### config.mk
export PLATFORM = asap7
export DESIGN_NAME = udma_sdio_cmd_ctrl
export DESIGN_NICKNAME = d
export VERILOG_FILES = /design/src/rtl/udma_sdio_pkg.sv /design/src/rtl/udma_sdio_crc7.sv /design/src/rtl/udma_sdio_cmd_ctrl.sv
export SDC_FILE = /design/constraint.sdc
export NUM_CORES = 1
export LEC_CHECK = 0
export ABC_AREA = 1
export BUFFER_PORTS_ARGS = -buffer_cell BUFx2_ASAP7_75t_R
export CORE_MARGIN = 0.5
export CORE_UTILIZATION = 25
export CORNER = TC
export CTS_BUF_LIST = BUFx8_ASAP7_75t_R
export DETAILED_ROUTE_END_ITERATION = 16
export PLACE_DENSITY_LB_ADDON = 0.05
export SYNTH_ARGS = -nofsm -noshare
export SYNTH_HDL_FRONTEND = slang
export SYNTH_SLANG_ARGS = --single-unit
### constraint.sdc
# times in ps, capacitances in fF
create_clock -name clk_i -period 665 [get_ports clk_i]
set_clock_uncertainty 20 [all_clocks]
set_input_delay 33.25 -clock clk_i [delete_from_list [all_inputs] [get_ports clk_i]]
set_output_delay 33.25 -clock clk_i [all_outputs]
set_load 1 [all_outputs]
### src/rtl/udma_sdio_pkg.sv
// SDIO command-path shared types and constants.
// Response encoding, status bit positions and frame lengths.
package udma_sdio_pkg;

    typedef enum logic [2:0] {
        RSP_NONE = 3'd0,
        RSP_R1   = 3'd1,
        RSP_R2   = 3'd2,
        RSP_R3   = 3'd3,
        RSP_R1B  = 3'd4
    } rsp_type_e;

    localparam int ST_TIMEOUT = 0;
    localparam int ST_CRC     = 1;
    localparam int ST_END     = 2;
    localparam int ST_INVALID = 3;

    localparam int CMD_LEN   = 48;
    localparam int RSP_SHORT = 48;
    localparam int RSP_LONG  = 136;

endpackage

### src/rtl/udma_sdio_crc7.sv
// Serial CRC7 (x^7 + x^3 + 1), MSB-first, seeded with zero.
// clr_i has priority over en_i.
module udma_sdio_crc7 (
    input  logic       clk_i,
    input  logic       rstn_i,
    input  logic       clr_i,
    input  logic       en_i,
    input  logic       bit_i,
    output logic [6:0] crc_o
);

    logic [6:0] crc_q;
    logic [6:0] crc_d;
    logic       fb;

    // Next CRC: clear, shift one bit in, or hold
    always_comb begin
        crc_d = crc_q;
        fb    = crc_q[6] ^ bit_i;
        if (clr_i) begin
            crc_d = '0;
        end else if (en_i) begin
            crc_d = {crc_q[5:0], 1'b0} ^ (fb ? 7'h09 : 7'h00);
        end
    end

    // CRC register
    always_ff @(posedge clk_i or negedge rstn_i) begin
        if (!rstn_i) crc_q <= '0;
        else         crc_q <= crc_d;
    end

    assign crc_o = crc_q;

endmodule

### src/rtl/udma_sdio_cmd_ctrl.sv
// SD CMD-line engine: sends a 48-bit command with CRC7,
// captures and checks the response, reports eot/err/status.
module udma_sdio_cmd_ctrl
    import udma_sdio_pkg::*;
#(
    parameter int RSP_TIMEOUT = 64,
    parameter int NCC_CYCLES  = 8
) (
    input  logic         clk_i,
    input  logic         rstn_i,
    input  logic         start_i,
    input  logic [5:0]   cmd_op_i,
    input  logic [31:0]  cmd_arg_i,
    input  logic [2:0]   cmd_rsp_type_i,
    output logic         cmd_o,
    output logic         cmd_oen_o,
    input  logic         cmd_i,
    output logic [127:0] rsp_data_o,
    output logic         busy_o,
    output logic         eot_o,
    output logic         err_o,
    output logic [15:0]  status_o
);

    typedef enum logic [2:0] {
        S_IDLE, S_TX, S_TURN, S_WAIT_RSP,
        S_RX, S_CHECK, S_NCC, S_DONE
    } state_e;

    state_e         state_q, state_d;
    logic [7:0]     cnt_q, cnt_d;
    logic [15:0]    tmo_q, tmo_d;
    logic [39:0]    tx_sr_q, tx_sr_d;
    logic [135:0]   rx_sr_q, rx_sr_d;
    logic [2:0]     rsp_type_q, rsp_type_d;
    logic [3:0]     status_q, status_d;
    logic [127:0]   rsp_data_q, rsp_data_d;

    logic           crc_clr;
    logic           tx_crc_en;
    logic           rx_crc_en;
    logic [6:0]     tx_crc;
    logic [6:0]     rx_crc;
    logic           rx_long;
    logic [7:0]     rx_last;

    udma_sdio_crc7 u_tx_crc (
        .clk_i  (clk_i),
        .rstn_i (rstn_i),
        .clr_i  (crc_clr),
        .en_i   (tx_crc_en),
        .bit_i  (tx_sr_q[39]),
        .crc_o  (tx_crc)
    );

    udma_sdio_crc7 u_rx_crc (
        .clk_i  (clk_i),
        .rstn_i (rstn_i),
        .clr_i  (crc_clr),
        .en_i   (rx_crc_en),
        .bit_i  (cmd_i),
        .crc_o  (rx_crc)
    );

    assign rx_long = (rsp_type_q == RSP_R2);
    assign rx_last = rx_long ? 8'(RSP_LONG - 1) : 8'(RSP_SHORT - 1);

    // Next-state logic, datapath updates and CMD-line outputs
    always_comb begin
        state_d    = state_q;
        cnt_d      = cnt_q;
        tmo_d      = tmo_q;
        tx_sr_d    = tx_sr_q;
        rx_sr_d    = rx_sr_q;
        rsp_type_d = rsp_type_q;
        status_d   = status_q;
        rsp_data_d = rsp_data_q;
        crc_clr    = 1'b0;
        tx_crc_en  = 1'b0;
        rx_crc_en  = 1'b0;
        cmd_o      = 1'b1;
        cmd_oen_o  = 1'b1;
        busy_o     = 1'b1;
        eot_o      = 1'b0;
        err_o      = 1'b0;
        unique case (state_q)
            S_IDLE, S_DONE: begin
                busy_o = 1'b0;
                if (state_q == S_DONE) begin
                    eot_o   = (status_q == 4'd0);
                    err_o   = (status_q != 4'd0);
                    state_d = S_IDLE;
                end
                if (start_i) begin
                    tx_sr_d    = {2'b01, cmd_op_i, cmd_arg_i};
                    rsp_type_d = cmd_rsp_type_i;
                    status_d   = '0;
                    cnt_d      = '0;
                    rx_sr_d    = '0;
                    crc_clr    = 1'b1;
                    if (cmd_rsp_type_i > RSP_R1B) begin
                        status_d[ST_INVALID] = 1'b1;
                        state_d = S_DONE;
                    end else begin
                        state_d = S_TX;
                    end
                end
            end
            S_TX: begin
                cmd_oen_o = 1'b0;
                cnt_d     = cnt_q + 8'd1;
                if (cnt_q < 8'd40) begin
                    cmd_o     = tx_sr_q[39];
                    tx_sr_d   = tx_sr_q << 1;
                    tx_crc_en = 1'b1;
                end else if (cnt_q < 8'd47) begin
                    cmd_o = tx_crc[3'd6 - cnt_q[2:0]];
                end
                if (cnt_q == 8'(CMD_LEN - 1)) begin
                    cnt_d   = '0;
                    tmo_d   = '0;
                    state_d = (rsp_type_q == RSP_NONE) ? S_NCC : S_TURN;
                end
            end
            S_TURN: begin
                tmo_d = tmo_q + 16'd1;
                if (tmo_q == 16'd1) state_d = S_WAIT_RSP;
            end
            S_WAIT_RSP: begin
                tmo_d = tmo_q + 16'd1;
                if (!cmd_i) begin
                    rx_sr_d   = (rx_sr_q << 1) | 136'(cmd_i);
                    rx_crc_en = !rx_long;
                    cnt_d     = 8'd1;
                    state_d   = S_RX;
                end else if (tmo_q == 16'(RSP_TIMEOUT - 1)) begin
                    status_d[ST_TIMEOUT] = 1'b1;
                    cnt_d   = '0;
                    state_d = S_NCC;
                end
            end
            S_RX: begin
                rx_sr_d = (rx_sr_q << 1) | 136'(cmd_i);
                cnt_d   = cnt_q + 8'd1;
                if (rx_long) rx_crc_en = (cnt_q >= 8'd8) && (cnt_q < 8'd128);
                else         rx_crc_en = (cnt_q < 8'd40);
                if (cnt_q == rx_last) state_d = S_CHECK;
            end
            S_CHECK: begin
                if (rx_long) begin
                    rsp_data_d = rx_sr_q[127:0];
                end else begin
                    rsp_data_d        = '0;
                    rsp_data_d[31:0]  = rx_sr_q[39:8];
                    rsp_data_d[37:32] = rx_sr_q[45:40];
                end
                if (!rx_sr_q[0]) status_d[ST_END] = 1'b1;
                if (rsp_type_q != RSP_R3 && rx_crc != rx_sr_q[7:1])
                    status_d[ST_CRC] = 1'b1;
                cnt_d   = '0;
                state_d = S_NCC;
            end
            S_NCC: begin
                cnt_d = cnt_q + 8'd1;
                if (cnt_q == 8'(NCC_CYCLES - 1)) state_d = S_DONE;
            end
            default: state_d = S_IDLE;
        endcase
    end

    // State and datapath registers
    always_ff @(posedge clk_i or negedge rstn_i) begin
        if (!rstn_i) begin
            state_q    <= S_IDLE;
            cnt_q      <= '0;
            tmo_q      <= '0;
            tx_sr_q    <= '0;
            rx_sr_q    <= '0;
            rsp_type_q <= '0;
            status_q   <= '0;
            rsp_data_q <= '0;
        end else begin
            state_q    <= state_d;
            cnt_q      <= cnt_d;
            tmo_q      <= tmo_d;
            tx_sr_q    <= tx_sr_d;
            rx_sr_q    <= rx_sr_d;
            rsp_type_q <= rsp_type_d;
            status_q   <= status_d;
            rsp_data_q <= rsp_data_d;
        end
    end

    assign rsp_data_o = rsp_data_q;
    assign status_o   = {12'd0, status_q};

endmodule

**Word level (Yosys, flattened, before mapping)**

Index checks and enable logic that the tools add are counted.

- Output and inout bits: 149
- Bits in registers: 344

- Muxes and demuxes: 58
- Reductions and logical operators: 27
- Bitwise operators: 5
- Magnitude comparators: 6
- Equality and inequality tests: 28
- $add $sub $neg: 3

Operators with widths:

| operator | count |
|---|---|
| $mux 128 | 3 |
| $pmux 128 s3 | 1 |
| $or 128x1->128 | 1 |
| $mux 40 | 2 |
| $pmux 40 s2 | 1 |
| $mux 8 | 5 |
| $pmux 8 s5 | 1 |
| $mux 3 | 11 |
| $pmux 16 s2 | 1 |
| $mux 7 | 4 |
| $ne 2x2->1 const B | 11 |
| $mux 1 | 21 |
| $pmux 3 s7 | 1 |
| $add 16x1->16 const B | 1 |
| $eq 16x1->1 const B | 1 |
| $eq 16x6->1 const B | 1 |
| $lt 8x6->1 const B | 2 |
| $mux 16 | 1 |
| $reduce_and 3->1 | 5 |
| $xor 7x7->7 | 2 |
| $eq 3x3->1 const B | 4 |
| $reduce_bool 2->1 | 6 |
| $eq 3x2->1 const B | 3 |
| $add 8x1->8 const B | 1 |
| 28 further kinds | 37 |

**Longest topological paths before layout**

Gate-level depths: netlist of the first run.

- Depth in word-level cells: 6
- Mapped depth: 11

**Cells and area by module**

Synthesis of the first run repeated with hierarchy kept, for this count alone.

- Cell total of the unflattened synthesis: 1677
- Area, all modules: 248.837 um^2

By module, submodules not included:

| module | sequential area each (um^2) | times used | cells an instance | area each (um^2) |
|---|---|---|---|---|
| udma_sdio_cmd_ctrl | 125.096 | 1 | 1617 | 238.835 |
| udma_sdio_crc7 | 2.654 | 2 | 30 | 5.001 |

**Worst setup path after synthesis of the first run**

Ideal clock, no wire load.

- Kind: reg-to-reg
- From: register state_q[2]
- To: register rx_sr_q[100]
- Path buffers: 2
- Stages on the path, launching flop included: 9
- Period minus slack after synthesis: 335.9 ps
- Arrival time: 293.6 ps
- Setup time: 22.3 ps
- Data required time: 622.7 ps
- Setup slack: 329.1 ps
- Cells stage by stage: DFFASRHQNx1 INVx3 OR4x2 NAND3x1 NAND2x1 BUFx6f BUFx6f OR3x1 NAND2x1

- Longest elaborated chain between the ends: 4
- Elaborated cells on any way between the ends: 10
- Those cells by class: eq/ne: 5; mux: 1; reduce/logical: 4

Ends and longest elaborated chain:

| what | line | RTL |
|---|---|---|
| start: declaration | udma_sdio_cmd_ctrl.sv:30 | `state_e state_q, state_d;` |
| start signal: assignment | udma_sdio_cmd_ctrl.sv:183 | `state_q <= state_d;` |
| $eq 3x3->1 or $logic_not 3->1 (tied branches) | udma_sdio_cmd_ctrl.sv:86 | `unique case (state_q)` |
| $reduce_or 2->1 | udma_sdio_cmd_ctrl.sv:86 |  |
| $ne 2x2->1 (no source line) or $reduce_bool 3->1 (tied branches) | n/a |  |
| $reduce_and 3->1 (no source line) | n/a |  |
| end signal: assignment | udma_sdio_cmd_ctrl.sv:187 | `rx_sr_q <= rx_sr_d;` |
| end: declaration | udma_sdio_cmd_ctrl.sv:34 | `logic [135:0] rx_sr_q, rx_sr_d;` |

Parallel ways exist; a longest one is shown, timed or not.
A chain may end at the register's enable or synchronous reset.

**Worst setup path in the final report of the first run**

- From: register state_q[0]
- To: register tx_sr_q[13]

- Longest elaborated chain between the ends: 4
- Elaborated cells on any way between the ends: 9
- Those cells by class: eq/ne: 4; mux: 1; reduce/logical: 4

Ends and longest elaborated chain:

| what | line | RTL |
|---|---|---|
| $eq 3x3->1 or $logic_not 3->1 (tied branches) | udma_sdio_cmd_ctrl.sv:86 |  |
| $reduce_or 2->1 | udma_sdio_cmd_ctrl.sv:86 |  |
| $ne 2x2->1 (no source line) or $reduce_bool 2->1 (tied branches) | n/a |  |
| $reduce_and 3->1 (no source line) | n/a |  |
| end signal: assignment | udma_sdio_cmd_ctrl.sv:186 | `tx_sr_q <= tx_sr_d;` |
| end: declaration | udma_sdio_cmd_ctrl.sv:33 | `logic [39:0] tx_sr_q, tx_sr_d;` |

Parallel ways exist; a longest one is shown, timed or not.

==> summary.md, run 1 <==
| Metric | Value |
|---|---|
| Root Buffer | `BUFx8` |
| Post-synthesis instance total | `1907` |
| Adder-cell share of the synthesized area | `0%` |
| Hold-fix buffer count after cts | `135` |
| Fill cells | `5183` |
| Mean Syn Cell Area | `0.1360 um^2` |
| Starting DRT DRC Count | `276` |
| YS warnings | `1` |
| Worst setup EP type | `register` |
| Site Rows | `119` |
| Main combinational cell family by area after synthesis | `simple AND/OR/NAND/NOR gates` |
| Drt first pass iters | `4` |
| Placement-stage cell area | `287.4 um^2` |
| Area Overhead vs Synth | `19.52%` |
| Netlist cell types | `38` |
| Cell area after synthesis | `259.3 um^2` |
| Psw | `958.4 uW` |
| M4 wire len | `347 um` |
| Post-route minimum period | `471.0 ps` |
| Share of cells above drive strength 1 | `19.87%` |
| # IOs | `194` |
| Unrepaired setup endpoints after global routing | `false` |
| Post-synthesis sequential area ratio | `50.30%` |
| Post-synth top area cell | `DFFASRHQNx1` |
| Max Fclk | `2123 MHz` |
| Max cap viols | `0` |
| Largest net degree at the start of global routing | `129` |
| Commonest non-fill, non-tap cells in the layout | `344 x DFFASRHQNx1, 344 x TIEHIx1, 320 x INVx1` |
| Post-synthesis simple-gate area fraction | `24.96%` |
| Diode count | `0` |
| DP HPWL | `3.709 mm` |
| Flop and latch count out of synthesis | `344` |
| Post CTS Setup Buffer Count | `0` |
| DR vias | `17.74k` |
| Vias/cell | `6.234` |
| Total GRT Usage | `6.601%` |
| Fin crit share | `70.82%` |
| Die Wd | `33.20 um` |
| Compound-gate portion of the synthesized area | `13.64%` |
| Placeable Area | `1032 um^2` |
| First-pass GRT wire length | `9.349 mm` |
| Gr ovfl total | `0` |
| WL/cell | `2.130 um` |
| Synth area leaders | `DFFASRHQNx1 50%, NAND2x1 10%, AO21x1 9.0%` |
| Type of origin of the critical path | `register` |
| Register area | `130.4 um^2` |
| Worst vdd ir | `3761 uV` |
| Clk pwr share | `25.6%` |
| Initial Util | `25.11%` |
| Lkg Pwr | `214.3 nW` |
| Clock buffer depth | `3` |
| Final count of pins violating max slew | `0` |
| Arrival @ worst endpoint | `520 ps` |
| CP max FO | `77` |
| Worst-skew pair later-pin latency | `92 ps` |
| Die height | `33.20 um` |
| Clk slew on worst S/H paths | `15 ps` |
| Vias in the first global route | `17.03k` |
| HP Class | `input pin to async pin` |
| Internal power | `1.248 mW` |
| Antenna viol nets, final | `0` |
| CTS tree | `done` |
| GPL Wtd Cong | `0.5255` |
| Port bufs | `181` |
| Routed M2 length | `2.626 mm` |
| Hold violation count in the final report | `0` |
| Setup violators final | `0` |
| Relative slew margins | `14.86%` |
| Multi-input logic area | `103.3 um^2` |
| Reg power frac | `29.1%` |
| Area share of the largest cell type after synthesis | `50.30%` |
| Num CTS Buffers | `49` |
| Final setup TNS | `0 ps` |
| Sw Share | `43.44%` |
| H-tree levels | `2` |
| Worst EP required | `714 ps` |
| Outcome | `finished clean` |
| Nets@finish | `2563` |
| Crit Path Class | `register to register` |
| Clock sink count | `344` |
| Post-synthesis xor/xnor area fraction | `1.237%` |
| Combinational Power Share | `45.3%` |
| Die Area | `1102 um^2` |
| Worst-margin pin slew | `272.4 ps` |
| Detailed Route WL | `6.061 mm` |
| Pwr dens | `7120 nW/um^2` |
| M3 Wirelength | `2.890 mm` |
| Final Cell Area | `309.9 um^2` |
| DRC violations left | `0` |
-- path summary, 6_finish.rpt --
kind / start / to / slack (ps) / cells after the start
worst max register to register: state_q[0] / tx_sr_q[13] / 194 / 8
max in group asynchronous: rstn_i / rx_sr_q[51] / 554 / 5
worst min register to register: tx_sr_q[38] / tx_sr_q[38] / 38 / 1
worst min-delay path: rstn_i / rx_sr_q[81] / 7 / 5
worst max-delay path: state_q[0] / tx_sr_q[13] / 194 / 8
min in group clk_i: cmd_op_i[2] / tx_sr_q[34] / 11 / 6
-- worst max-delay path, stage by stage, from the launching register on --
cell         delay, ps
DFFASRHQNx1         96
NAND2x2             43
NOR2x2              19
INVx2               15
AO21x1              61
AND2x4              39
INVx4               31
NOR2x1              28
AO21x1              22
-- synth_stat cells, drive strengths merged --
library cell    n
DFFASRHQN     344
INV           319
NAND2         311
AO21          267
OR3           136
NOR2          130
BUF           128
AND3          105
OA21           44
OAI21          34
AND2           19
XOR2           19
AOI21          12
AO22            9
NAND3           7
AND4            5
NOR3            5
AOI211          4
OR4             3
AO32            1
OAI22           1
OR2             1
TIEHI           1
TIELO           1
XNOR2           1
-- per-layer routing --
layer	part of all wire, %	GRT usage, %
M5	3.2	1.775
M3	48	13.05
M4	5.7	1.805
M2	43	15.74
M6	0	0
M7	0	0
-- per-stage QoR --
step	power, mW	setup slack, ps	hold WS, ps	util (%)	instances
2_1_floorplan	1.543	329.1	-7.913	-	2261
3_3_place_gp	1.618	208.8	28.48	27.84	2628
3_5_place_dp	1.619	209.9	29.86	27.84	2628
4_1_cts	2.232	201.8	0.1967	29.97	2843
5_1_grt	2.329	173.5	0.3225	30.02	2845
6_report	2.206	194.0	6.796	30.02	2845
-- power groups by stage --
stage	clock (mW)	combinational, mW	sequential [mW]
after floorplan	0	0.908	0.635
after global placement	0	0.965	0.653
after detailed placement	0	0.967	0.651
after CTS	0.584	1.01	0.643
after global routing	0.609	1.07	0.649
final	0.565	0.999	0.642
-- flip-flops by register name, indices dropped and copies added (netlist names) --
| register | cells |
|---|---|
| rsp_data_o | 128 |
| rx_sr_q | 128 |
| tx_sr_q | 40 |
| tmo_q | 16 |
| cnt_q | 8 |
| u_rx_crc.crc_o | 7 |
| u_tx_crc.crc_o | 7 |
| status_q | 4 |
| rsp_type_q | 3 |
| state_q | 3 |
-- layout make-up --
| type | count | share of cell area, % |
|---|---|---|
| Clock inverter | 16 | 0.2588 |
| Tap cell | 298 | 2.804 |
| Sequential cell | 344 | 42.08 |
| Tie cell | 356 | 5.025 |
| Multi-Input combinational cell | 1114 | 33.33 |
| Inverter | 319 | 4.578 |
| Clock buffer | 64 | 3.614 |
| Timing Repair Buffer | 334 | 8.305 |
-- logic make-up after synthesis --
logic type	after synthesis
AOI/OAI and AO/OA	372
DFF	344
other	2
and+or+nand+nor	722
xor gates and xnor gates	20
buffers and inverters	447
Power figures use the tool's default switching activity.
==> run 2, diff against run 1 <==
==> constraint.sdc (replaced) <==
# times in ps, capacitances in fF
create_clock -name clk_i -period 439 [get_ports clk_i]
set_clock_uncertainty 20 [all_clocks]
set_input_delay 21.95 -clock clk_i [delete_from_list [all_inputs] [get_ports clk_i]]
set_output_delay 21.95 -clock clk_i [all_outputs]
set_load 1 [all_outputs]
==> run 2 against run 1 <==
Combinational power rose by 68%. First-iteration DRC count is 17% higher. Largest cell class unchanged. Critical path type unchanged. Flip-flop and latch count unchanged. Via count rose by 1.1%. Sequential share of layout area shrank 0.81 points.
==> summary.md, run 2 (synthesized netlist as in run 1, its figures left out) <==
| Metric | Value |
|---|---|
| Vias/cell | `6.132 (-1.6%)` |
| Worst vdd ir | `7265 uV (+93%)` |
| Starting DRT DRC Count | `324 (+17%)` |
| Arrival @ worst endpoint | `469 ps (-51 ps)` |
| Num CTS Buffers | `49 (unchanged)` |
| Worst-margin pin slew | `205.4 ps (-67.08 ps)` |
| Die Area | `1102 um^2 (unchanged)` |
| Worst Setup Slack, final | `31.35 ps (-162.7 ps)` |
| Gr ovfl total | `0 (unchanged)` |
| Dpl cells | `2659 (+1.2%)` |
| Clk slew on worst S/H paths | `14 ps (about the same)` |
| DR vias | `17.92k (+1.1%)` |
| Flop2flop setup slack | `31 ps (-163 ps)` |
| Area Overhead vs Synth | `21.85%` |
| Outcome | `finished clean` |
| Launch point of the worst reg-to-reg path | `state_q[1]` |
| Type of origin of the critical path | `register` |
| Routed M2 length | `2.674 mm (+1.8%)` |
| Worst EP required | `500 ps (-214 ps)` |
| Vias in the first global route | `17.35k (+1.9%)` |
| Final setup TNS | `0 ps (unchanged)` |
| GR Layer Usage M4 | `1.940% (+0.13 points)` |
| Worst setup EP type | `register` |
| Commonest non-fill, non-tap cell in the layout | `BUFx2` |
| RR Endpoint | `tx_sr_q[15]` |
| Detailed Route WL | `6.172 mm (+1.8%)` |
| Clock buffer depth | `3 (unchanged)` |
| Site Rows | `119 (unchanged)` |
| Antenna viol nets, final | `0 (unchanged)` |
| Routing usage on M3 | `13.48% (+0.43 points)` |
| Drt first pass iters | `3 (-1)` |
| M2 Use GR | `16.03% (+0.29 points)` |
| Pwr dens | `11010 nW/um^2 (+55%)` |
| Placeable Area | `1032 um^2 (unchanged)` |
| First-pass GRT wire length | `9.561 mm (+2.3%)` |
| DRC violations left | `0 (unchanged)` |
| Final count of pins violating max slew | `0 (unchanged)` |
| Diode count | `0 (unchanged)` |
| M4 wire len | `336 um (-3.2%)` |
| Crit Path Class | `register to register` |
| M3 Wirelength | `2.968 mm (+2.7%)` |
| Critical Path Sink | `tx_sr_q[15]` |
| Placement-stage cell area | `291.2 um^2 (+1.3%)` |
| # IOs | `194 (unchanged)` |
| Nets@finish | `2634 (+2.8%)` |
| GR peak layer | `M2` |
| Worst-skew pair later-pin latency | `89 ps (-2 ps)` |
| Max cap viols | `0 (unchanged)` |
| Non-filler instance count after layout | `2923 (+2.7%)` |
| Port bufs | `181 (unchanged)` |
| Die Wd | `33.20 um (unchanged)` |
| Post CTS Setup Buffer Count | `0 (unchanged)` |
| WL/cell | `2.112 um (-0.89%)` |
| HP Class | `input pin to async pin` |
| Final Cell Area | `315.9 um^2 (+2.0%)` |
| CP max FO | `21 (-73%)` |
| Initial Util | `25.11% (unchanged)` |
| Post-route minimum period | `407.7 ps (-63.33 ps)` |
| Place WS | `46.26 ps (-163.7 ps)` |
| R2R cell count | `10 (+2)` |
| Commonest non-fill, non-tap cells in the layout | `357 x BUFx2, 344 x DFFASRHQNx1, 344 x TIEHIx1` |
| Lkg Pwr | `222.5 nW (+3.8%)` |
| Hold-fix buffer count after cts | `177 (+31%)` |
| Post-CTS sizing | `0` |
| Relative slew margins | `35.82% (+21 points)` |
| Unrepaired setup endpoints after global routing | `false` |
| GPL Wtd Cong | `0.5190 (-1.2%)` |
| Root Buffer | `BUFx8` |
| Final Util | `30.60% (+0.59 points)` |
| Hold violation count in the final report | `0 (unchanged)` |
| Setup violators final | `0 (unchanged)` |
| Total GRT Usage | `6.745% (+0.14 points)` |
| Die height | `33.20 um (unchanged)` |
| Crit path from | `state_q[1]` |
| DP HPWL | `4.045 mm (+9.1%)` |
| H-tree levels | `2 (unchanged)` |
| CTS tree | `done` |
| Largest net degree at the start of global routing | `83 (-36%)` |
| Fin crit share | `92.86% (+22 points)` |
| Max Fclk | `2453 MHz (+16%)` |
| Share of cells above drive strength 1 | `21.79% (+1.9 points)` |
| Clock sink count | `344 (unchanged)` |
-- run 2: cell count changes in the layout (fill, tap and decap cells not counted) --
cell,before,now
BUFx10,1,2
BUFx2,315,357
BUFx6f,8,19
INVx3,2,3
INVx1,320,332
INVx2,10,8
BUFx8,66,61
BUFx3,7,25
-- run 2: layout make-up --
| type | instances | area (um^2) |
|---|---|---|
| Timing Repair Buffer | 405 | 32.00 |
| Clock buffer | 60 | 10.50 |
| Sequential cell | 344 | 130.4 |
| Tap cell | 298 | 8.690 |
| Inverter | 319 | 14.19 |
| Multi-Input combinational cell | 1114 | 103.3 |
| Clock inverter | 27 | 1.283 |
| Fill cell | 5234 | 716.4 |
| Tie cell | 356 | 15.57 |
-- run 2: routing by layer --
metal  vias to the layer above  part of all wire [%]
M7                           -                     0
M6                           0                     0
M5                           0                   3.1
M4                         194                   5.4
M3                         530                    48
M2                       10229                    43
M1                        6970                     -
-- run 2: worst min-delay path by stage --
stage | start | to | slack, ps | cells past startpoint
after CTS | rstn_i | rsp_data_o[124] | 0.7 | 4
after floorplan | rstn_i | cnt_q[0] | -19 | 0
after global routing | rstn_i | rsp_data_o[124] | 3 | 4
after detailed placement | rstn_i | rsp_data_o[124] | 14 | 1
final | rstn_i | rsp_data_o[124] | 4 | 4
after global placement | rstn_i | rsp_data_o[124] | 14 | 1
-- run 2: worst max-delay path, stage by stage, from the launching register on --
cell         delay (ps)
DFFASRHQNx1          89
NAND2x1              34
NOR2x1               35
BUFx3                36
INVx3                36
BUFx6f               39
NOR2x1               15
AO21x1               24
BUFx2                18
AO21x1               19
BUFx2                19
-- run 2: where the power goes --
group	leakage, nW	internal (mW)	switching, mW
Clock	15.2	0.471	0.362
Sequential	51.4	0.855	0.113
Combinational	156	0.661	1.02
Total	223	1.99	1.49
-- run 2: per-stage QoR --
stage          power (mW)  hold slack, ps
2_1_floorplan       2.337          -19.21
3_3_place_gp        2.553           14.17
3_5_place_dp        2.553           14.25
4_1_cts             3.542          0.6645
5_1_grt             3.673           3.425
6_report            3.479           3.825
